**config.mk**
```make
export PLATFORM = asap7
export DESIGN_NAME = keypad_scan4x4
export DESIGN_NICKNAME = d
export VERILOG_FILES = /design/src/rtl/keypad_pkg.sv /design/src/rtl/keypad_sync2.sv /design/src/rtl/keypad_scan4x4.sv
export SDC_FILE = /design/constraint.sdc
export NUM_CORES = 1
export LEC_CHECK = 0
export BUFFER_PORTS_ARGS = -buffer_cell BUFx2_ASAP7_75t_R
export CAP_MARGIN = 20
export CELL_PAD_IN_SITES_DETAIL_PLACEMENT = 0
export CELL_PAD_IN_SITES_GLOBAL_PLACEMENT = 1
export CORE_MARGIN = 1
export CORE_UTILIZATION = 35
export CORNER = TC
export CTS_CLUSTER_SIZE = 24
export DETAILED_ROUTE_END_ITERATION = 10
export GPL_TIMING_DRIVEN = 0
export PLACE_DENSITY = 0.72
export SLEW_MARGIN = 20
export SYNTH_ARGS = -nofsm -noshare
export SYNTH_HDL_FRONTEND = slang
export SYNTH_SLANG_ARGS = --single-unit
```
**constraint.sdc**
```tcl
# times in ps, capacitances in fF
create_clock -name clk -period 370 [get_ports clk]
set_clock_uncertainty 20 [all_clocks]
set_input_delay 74 -clock clk [delete_from_list [all_inputs] [get_ports clk]]
set_output_delay 74 -clock clk [all_outputs]
set_load 5 [all_outputs]
```
**src/rtl/keypad_pkg.sv**
```systemverilog
// Shared definitions for the 4x4 keypad scanner: FSM encodings,
// column idle pattern, key-code layout and counter sizing helpers.
package keypad_pkg;

  localparam logic [1:0] ST_SCAN     = 2'd0;
  localparam logic [1:0] ST_DEBOUNCE = 2'd1;
  localparam logic [1:0] ST_PRESSED  = 2'd2;
  localparam logic [1:0] ST_RELEASE  = 2'd3;

  localparam logic [3:0] COL_IDLE = 4'b1110;

  typedef struct packed {
    logic [1:0] row;
    logic [1:0] col;
  } key_code_t;

  // Bits needed to hold 0..n-1.
  function automatic int cnt_w(input int n);
    return (n < 2) ? 1 : $clog2(n);
  endfunction

  // Lowest-indexed active-low row bit.
  function automatic logic [1:0] first_low(input logic [3:0] r);
    logic [1:0] idx;
    idx = 2'd3;
    if (!r[2]) idx = 2'd2;
    if (!r[1]) idx = 2'd1;
    if (!r[0]) idx = 2'd0;
    return idx;
  endfunction

  function automatic logic [3:0] make_code(
    input logic [1:0] row,
    input logic [1:0] col
  );
    key_code_t k;
    k.row = row;
    k.col = col;
    return k;
  endfunction

endpackage

```
**src/rtl/keypad_sync2.sv**
```systemverilog
// Two-flop synchronizer for the asynchronous keypad rows.
// Resets to all-high (no key).
module keypad_sync2 (
  input  logic       clk,
  input  logic       rst,
  input  logic [3:0] d,
  output logic [3:0] q
);

  logic [3:0] meta;

  always_ff @(posedge clk) begin
    if (rst) begin
      meta <= 4'hF;
      q    <= 4'hF;
    end else begin
      meta <= d;
      q    <= meta;
    end
  end

endmodule

```
**src/rtl/keypad_scan4x4.sv**
```systemverilog
// 4x4 matrix keypad scanner with press/release debounce.
// Optional auto-repeat when KEYPAD_REPEAT_EN is defined.
module keypad_scan4x4
  import keypad_pkg::*;
#(
  parameter int SCAN_DIV     = 50000,
  parameter int DEBOUNCE_CNT = 500000,
  parameter int REPEAT_DLY   = 25000000,
  parameter int REPEAT_PER   = 5000000
) (
  input  logic       clk,
  input  logic       rst,
  input  logic [3:0] row,
  output logic [3:0] col,
  output logic [3:0] key_code,
  output logic       key_valid,
  output logic       key_held
);

  localparam int DW = cnt_w(SCAN_DIV);
  localparam int BW = cnt_w(DEBOUNCE_CNT);
  localparam logic [DW-1:0] DWELL_LAST = DW'(SCAN_DIV - 1);
  localparam logic [BW-1:0] DB_LAST    = BW'(DEBOUNCE_CNT - 1);

  if (SCAN_DIV < 1 || DEBOUNCE_CNT < 1 ||
      REPEAT_DLY < 1 || REPEAT_PER < 1) begin : g_bad_cfg
    $error("keypad_scan4x4: parameters must be >= 1");
  end

  logic [3:0]    rows_s;
  logic [1:0]    state;
  logic [1:0]    col_idx;
  logic [1:0]    row_idx;
  logic [DW-1:0] dwell;
  logic [BW-1:0] cnt;
  logic          bit_low;
  logic          rpt_fire;

  keypad_sync2 u_sync (
    .clk (clk),
    .rst (rst),
    .d   (row),
    .q   (rows_s)
  );

  assign bit_low = ~rows_s[row_idx];
  assign col     = ~((~COL_IDLE) << col_idx);

`ifdef KEYPAD_REPEAT_EN
  localparam int RMAX = (REPEAT_DLY > REPEAT_PER) ? REPEAT_DLY : REPEAT_PER;
  localparam int RW   = cnt_w(RMAX);
  localparam logic [RW-1:0] DLY_LAST = RW'(REPEAT_DLY - 1);
  localparam logic [RW-1:0] PER_LAST = RW'(REPEAT_PER - 1);

  logic [RW-1:0] rpt;
  logic          rpt_first;

  assign rpt_fire = (state == ST_PRESSED) && bit_low &&
                    (rpt_first ? (rpt >= PER_LAST) : (rpt >= DLY_LAST));

  // Counter lives only while PRESSED; any bounce through RELEASE restarts it.
  always_ff @(posedge clk) begin
    if (rst || state != ST_PRESSED) begin
      rpt       <= '0;
      rpt_first <= 1'b0;
    end else if (rpt_fire) begin
      rpt       <= '0;
      rpt_first <= 1'b1;
    end else begin
      rpt <= rpt + 1'b1;
    end
  end
`else
  assign rpt_fire = 1'b0;
`endif

  always_ff @(posedge clk) begin
    if (rst) begin
      state     <= ST_SCAN;
      col_idx   <= 2'd0;
      row_idx   <= 2'd0;
      dwell     <= '0;
      cnt       <= '0;
      key_code  <= 4'h0;
      key_valid <= 1'b0;
      key_held  <= 1'b0;
    end else begin
      key_valid <= 1'b0;
      unique case (state)
        ST_SCAN: begin
          if (dwell >= DWELL_LAST) begin
            dwell <= '0;
            if (rows_s != 4'hF) begin
              row_idx <= first_low(rows_s);
              cnt     <= '0;
              state   <= ST_DEBOUNCE;
            end else begin
              col_idx <= col_idx + 2'd1;
            end
          end else begin
            dwell <= dwell + 1'b1;
          end
        end
        ST_DEBOUNCE: begin
          if (!bit_low) begin
            cnt     <= '0;
            col_idx <= col_idx + 2'd1;
            state   <= ST_SCAN;
          end else if (cnt >= DB_LAST) begin
            cnt       <= '0;
            key_code  <= make_code(row_idx, col_idx);
            key_valid <= 1'b1;
            key_held  <= 1'b1;
            state     <= ST_PRESSED;
          end else begin
            cnt <= cnt + 1'b1;
          end
        end
        ST_PRESSED: begin
          if (!bit_low) begin
            cnt   <= BW'(1);
            state <= ST_RELEASE;
          end else if (rpt_fire) begin
            key_valid <= 1'b1;
          end
        end
        ST_RELEASE: begin
          if (bit_low) begin
            cnt   <= '0;
            state <= ST_PRESSED;
          end else if (cnt >= DB_LAST) begin
            cnt      <= '0;
            key_held <= 1'b0;
            col_idx  <= col_idx + 2'd1;
            state    <= ST_SCAN;
          end else begin
            cnt <= cnt + 1'b1;
          end
        end
        default: state <= ST_SCAN;
      endcase
    end
  end

endmodule

```
==> results of run 1 <==
-- routing by layer --
layer / wire length, µm / track usage, % / vias to the layer above / share of wire [%]
M7: 0 / 0 / - / 0
M6: 0 / 0 / 0 / 0
M5: 11 / 1.56 / 0 / 1.7
M4: 41 / 1.51 / 9 / 6.2
M3: 300 / 9.32 / 80 / 45
M2: 307 / 12.5 / 1396 / 46
M1: - / - / 1104 / -
-- where the power goes --
group / internal (W) / switching [W]
registers: 0.000176 / 0.00000163
logic: 0.00000520 / 0.00000663
clock network: 0.0000527 / 0.0000553
-- final cells by class --
type / instances / area (µm²)
Clock inverter: 1 / 0.0729
Fill cell: 546 / 67.7
Clock buffer: 6 / 0.948
Timing Repair Buffer: 15 / 1.09
Sequential cell: 55 / 16.0
Inverter: 23 / 1.01
Buffer: 15 / 1.43
Tap cell: 78 / 2.27
Multi-Input combinational cell: 206 / 22.1
-- cells in the final DEF, fill, tap and decap left out, drive strengths merged, types with 9 or more instances in the layout --
master  instances
AND3           20
AO21            9
BUF            36
DFFHQN         55
INV            24
NAND2          32
OA211          18
OAI21          19
OR2            18
OR3            23
OR4            14
-- how the worst min path moves through the flow --
stage | from | end | slack [ps] | depth (start not counted)
3_3_place_gp | u_sync.meta[1] | u_sync.q[1] | 26 | 1
2_1_floorplan | u_sync.meta[0] | u_sync.q[0] | 26 | 1
6_report | row[3] | u_sync.meta[3] | 12 | 2
4_1_cts | row[0] | u_sync.meta[0] | 11 | 2
3_5_place_dp | u_sync.meta[1] | u_sync.q[1] | 26 | 1
5_1_grt | row[3] | u_sync.meta[3] | 8 | 2
-- flip-flops by register name, indices dropped and copies added, names as in the netlist --
name         flops
cnt             19
dwell           16
key_code         4
u_sync.meta      4
u_sync.q         4
col_idx          2
row_idx          2
state            2
key_held         1
key_valid        1
-- kinds of logic (layout without fill, tap and decap cells) --
group / Yosys count / after routing / share of synthesized area, %
flops: 55 / 55 / 39.6
buf+inv: 38 / 60 / 6.01
xor+xnor: 2 / 2 / 0.791
compound gates: 72 / 72 / 22.2
simple gates: 132 / 132 / 31.5
-- stage by stage --
| step | worst slack [ps] | hold slack (ps) | power [W] |
|---|---|---|---|
| 2_1_floorplan | 37.8 | 25.7 | 0.000195 |
| 3_5_place_dp | 20.8 | 26.2 | 0.000197 |
| 5_1_grt | 4.35 | 7.65 | 0.000306 |
| 6_report | 14.8 | 11.6 | 0.000298 |
| 4_1_cts | 15.9 | 11.1 | 0.000300 |
| 3_3_place_gp | 21.6 | 26.0 | 0.000197 |
==> impl_metrics.csv, run 1 <==
group,metric,value,unit
timing,max_freq,2820,MHz
power_and_ir_drop,p_leak,42.3,nW
cts,clk_latency,60,ps
cts,clock-sinks,55,
floorplan,die-area,163,µm²
hold_path,hp-class,"in -> reg",
logic_synthesis,syn_area_per_cell,0.136,µm²
grt,grt_pass1_vias,2385,
logic_synthesis,ys.flop_type,"DFFHQNx1",
timing,rsz0062_at_grt,"no",
floorplan,coreArea,113,µm²
logic_synthesis,synth_top_area_share,39.6,%
timing,min_period,355,ps
cts,clock_path_buffers,2,
logic_synthesis,syn-cell-area,40.5,µm²
setup_path,start_kind,"flip-flop",
logic_synthesis,ys_seq_area_share,39.6,%
logic_synthesis,synth.most_common_cell,"DFFHQNx1",
cts,cts-htree-levels,2,
setup_path,path_max_fanout,10,
grt,grt_usage,5.07,%
floorplan,die_x,12.8,µm
layout,final_util,39.9,%
setup_path,rrSetupSlack,15,ps
grt,grt.overflow.total,0,
logic_synthesis,synth_top_cell_by_area,"DFFHQNx1",
setup_path,crit_path_end_kind,"flip-flop",
floorplan,initial_core_util,36.0,%
detailed_routing,wl_per_cell,1.66,µm
setup_path,critical-path-top-delay-family,"simple AND/OR/NAND/NOR gates",
logic_synthesis,syn_inst,299,
setup_path,worst-path-buf-inv,1,
logic_synthesis,synthArstFlopShare,0,%
layout,final_cells,399,
cts,hold_buffers,0,
cts,numCtsBuffers,5,
layout,syn_to_final_growth,10.8,%
cts,clk_pin_slew,30,ps
placed_design,placed_area,43.9,µm²
detailed_routing,detail-route-antenna-nets,0,
layout,layout-drive-gt1-share,34.3,%
setup_path,cp.required,407,ps
detailed_routing,drt-initial-drc-count,98,
setup_path,crit_arrival,392,ps
setup_path,critPathSlowestCell,"DFFHQNx1",
setup_path,path_depth,7,
placed_design,dp_cells,392,
setup_path,critPathKind,"reg -> reg",
power_and_ir_drop,vdd_drop_max,2.23,mV
logic_synthesis,ys_types,36,
setup_path,timing.rr.start,"cnt[1]",
placed_design,post-dp-hpwl,481,µm
floorplan,core.rowCount,39,
timing,relSlewSlack,80.7,%
power_and_ir_drop,powerDensity,6620,mW/mm²
timing,tightest_slew,61.8,ps
cts,cts_tree,"built",
grt,grt_pass1_wl,1.09,mm
logic_synthesis,synthTopCellsByArea,"DFFHQNx1 (40%), NAND2x1 (6.5%), OAI21x1 (5.5%), OA211x2 (5.2%), OR3x1 (4.7%)",
timing,setup_tns,0,ps
floorplan,pin_count,16,
logic_synthesis,ys_seq_elements,55,
timing,slew_viol_final,0,
timing,hold_viol,0,
setup_path,cpPeakStageDelay,72,ps
floorplan,dieHeight,12.8,µm
layout,nets,327,
cts,post-cts-setup-buffer-count,0,
detailed_routing,via_count,2589,
setup_path,cp_cell_sequence,"OR5x1, OR4x1, OAI21x1, OR5x2, NAND2x2, BUFx6f, OA211x2",
placed_design,place_congestion,0.541,
detailed_routing,vias_per_cell,6.49,
setup_path,reg2reg_depth,7,
placed_design,port_buffers,15,
run_status,status,"complete, no violations",
detailed_routing,drt-total-wl,661,µm
run,maxCapViolCount,0,
grt,grt_max_degree,17,
cts,cts-root-buf,"BUFx4",
setup_path,crit_path_start,"cnt[1]",
setup_path,r2r-end,"cnt[11]",
timing,setup_viol,0,
layout,diodes,0,
timing,fin_crit_sh,96.0,%
cts,postCtsResizedCells,0,
logic_synthesis,synthTopCellsByCount,"DFFHQNx1 (55), NAND2x1 (30), INVx1 (23)",
layout,fin_area,44.9,µm²
detailed_routing,first_pass_iters,4,
setup_path,critical_path.endpoint,"cnt[11]",
detailed_routing,route.detailed.drc,0,
logic_synthesis,synth.net_count,305,
logic_synthesis,ys_warn_count,1,
No activity file was read; power rests on OpenSTA's default activity.
==> run 2, diff against run 1 <==
--- a/config.mk
+++ b/config.mk
@@ -10,12 +10,12 @@
 export CELL_PAD_IN_SITES_DETAIL_PLACEMENT = 0
 export CELL_PAD_IN_SITES_GLOBAL_PLACEMENT = 1
 export CORE_MARGIN = 1
-export CORE_UTILIZATION = 35
+export CORE_UTILIZATION = 30
 export CORNER = TC
 export CTS_CLUSTER_SIZE = 24
 export DETAILED_ROUTE_END_ITERATION = 10
 export GPL_TIMING_DRIVEN = 0
-export PLACE_DENSITY = 0.72
+export PLACE_DENSITY = 0.65
 export SLEW_MARGIN = 20
 export SYNTH_ARGS = -nofsm -noshare
 export SYNTH_HDL_FRONTEND = slang
==> run 2 against run 1 <==
Net effect:
- worst hold slack lost 2.8 ps
- largest power group unchanged
- total power increased by 2.9%
- cell count grew 2.0%
- critical endpoint unchanged
==> impl_metrics.csv, run 2 (same netlist as run 1, synthesis figures left out) <==
group,metric,value,unit
run,maxCapViolCount,0,
setup_path,start_kind,"flip-flop",
run_status,status,"complete, no violations",
floorplan,die_x,13.6,µm
floorplan,die-area,186,µm²
cts,cts-htree-levels,2,
placed_design,port_buffers,15,
grt,grt_usage,4.90,%
layout,largest_reg_flops,19,
cts,numCtsBuffers,5,
floorplan,dieHeight,13.6,µm
floorplan,core.rowCount,42,
layout,largest-register,"cnt",
layout,mostFrequentLayoutCells,"DFFHQNx1 (55), NAND2x1 (30), BUFx2 (24), INVx1 (23), OR3x1 (22)",
timing,setup_tns,0,ps
grt,grt.overflow.total,0,
cts,cts_tree,"built",
power_and_ir_drop,p_leak,42.7,nW
detailed_routing,via_count,2669,
timing,slew_viol_final,0,
power_and_ir_drop,powerDensity,6760,mW/mm²
timing,setup_viol,0,
power_and_ir_drop,vdd_drop_max,1.87,mV
timing,max_freq,2800,MHz
timing,relSlewSlack,80.5,%
layout,syn_to_final_growth,11.8,%
timing,min_period,357,ps
layout,nets,328,
layout,mostFrequentLayoutCell,"DFFHQNx1",
setup_path,critPathKind,"reg -> reg",
grt,grt_pass1_wl,1.15,mm
layout,final_cells,407,
timing,rsz0062_at_grt,"no",
placed_design,dp_cells,398,
layout,top_regs,"cnt x19, dwell x16",
floorplan,pin_count,16,
power_and_ir_drop,finalPower,0.000306,W
timing,tightest_slew,62.6,ps
layout,diodes,0,
cts,clock_path_buffers,2,
cts,clock-sinks,55,
placed_design,post-dp-hpwl,495,µm
layout,layout-drive-gt1-share,34.7,%
floorplan,initial_core_util,30.9,%
floorplan,coreArea,131,µm²
timing,hold_viol,0,
detailed_routing,wl_per_cell,1.68,µm
detailed_routing,detail-route-antenna-nets,0,
detailed_routing,vias_per_cell,6.56,
cts,clk_latency,63,ps
setup_path,cp.required,409,ps
cts,clk_pin_slew,34,ps
cts,cts-root-buf,"BUFx4",
detailed_routing,route.detailed.drc,0,
detailed_routing,first_pass_iters,3,
detailed_routing,drt-initial-drc-count,53,
hold_path,hp-class,"in -> reg",
setup_path,crit_arrival,395,ps
setup_path,path_max_fanout,10,
detailed_routing,drt-total-wl,685,µm
grt,grt_max_degree,18,
grt,grt_pass1_vias,2491,
placed_design,place_congestion,0.506,
timing,fin_crit_sh,96.4,%
setup_path,crit_path_end_kind,"flip-flop",
==> run 2: stage by stage <==
step                      hold slack [ps]  setup slack, ps  util [%]  cell area, µm²
final                                8.79             13.2      34.6            45.3
after global routing                 5.68             4.87      34.6            45.3
after CTS                            7.97             12.4      34.5            45.2
after detailed placement             25.9             17.1      33.6            44.1
after global placement               25.7             19.9      33.6            44.1
after floorplan                      25.7             37.8         -            40.5
==> run 2: what timing repair did <==
| item | in CTS | in global routing |
|---|---|---|
| endpoints found under the setup margin | 0 | 3 |
| hold buffers | 0 | 0 |
| setup buffers | 0 | 1 |
| gates resized for setup | 0 | 0 |
==> run 2: area by class of cell <==
cell class                 count  area, µm²
fill                         637       85.7
multi-input combinational    206       22.1
sequential                    55       16.0
tap                           84       2.45
buffer                        15       1.43
timing repair buffer          16       1.18
clock buffer                   7       1.02
inverter                      23       1.01
clock inverter                 1      0.117
==> run 2: worst paths after layout <==
check | startpoint | to | slack [ps] | cells past startpoint
max | cnt[1] | cnt[11] | 13 | 7
min | row[0] | u_sync.meta[0] | 9 | 2
max reg2reg | cnt[1] | cnt[11] | 13 | 7
min reg2reg | u_sync.meta[3] | u_sync.q[3] | 19 | 1
==> run 2: critical path, stage by stage (launching register included) <==
cell and delay, ps:
DFFHQNx1 74, OR5x1 64, OR4x1 47, OAI21x1 26
OR5x2 38, NAND2x2 16, BUFx6f 25, OA211x2 38
==> run 2: power breakdown <==
part           switching [W]  internal, W  total (W)
Clock              0.0000605    0.0000562   0.000117
Sequential        0.00000167     0.000176   0.000178
Combinational     0.00000676   0.00000520  0.0000120
Total              0.0000689     0.000237   0.000306
==> run 2: per-layer routing <==
metal / wire, µm / vias to the layer above / global-route usage [%]
M2: 312 / 1477 / 11.2
M1: - / 1107 / -
M3: 320 / 72 / 9.37
M5: 18 / 0 / 1.81
M4: 34 / 13 / 1.57
M7: 0 / - / 0
M6: 0 / 0 / 0
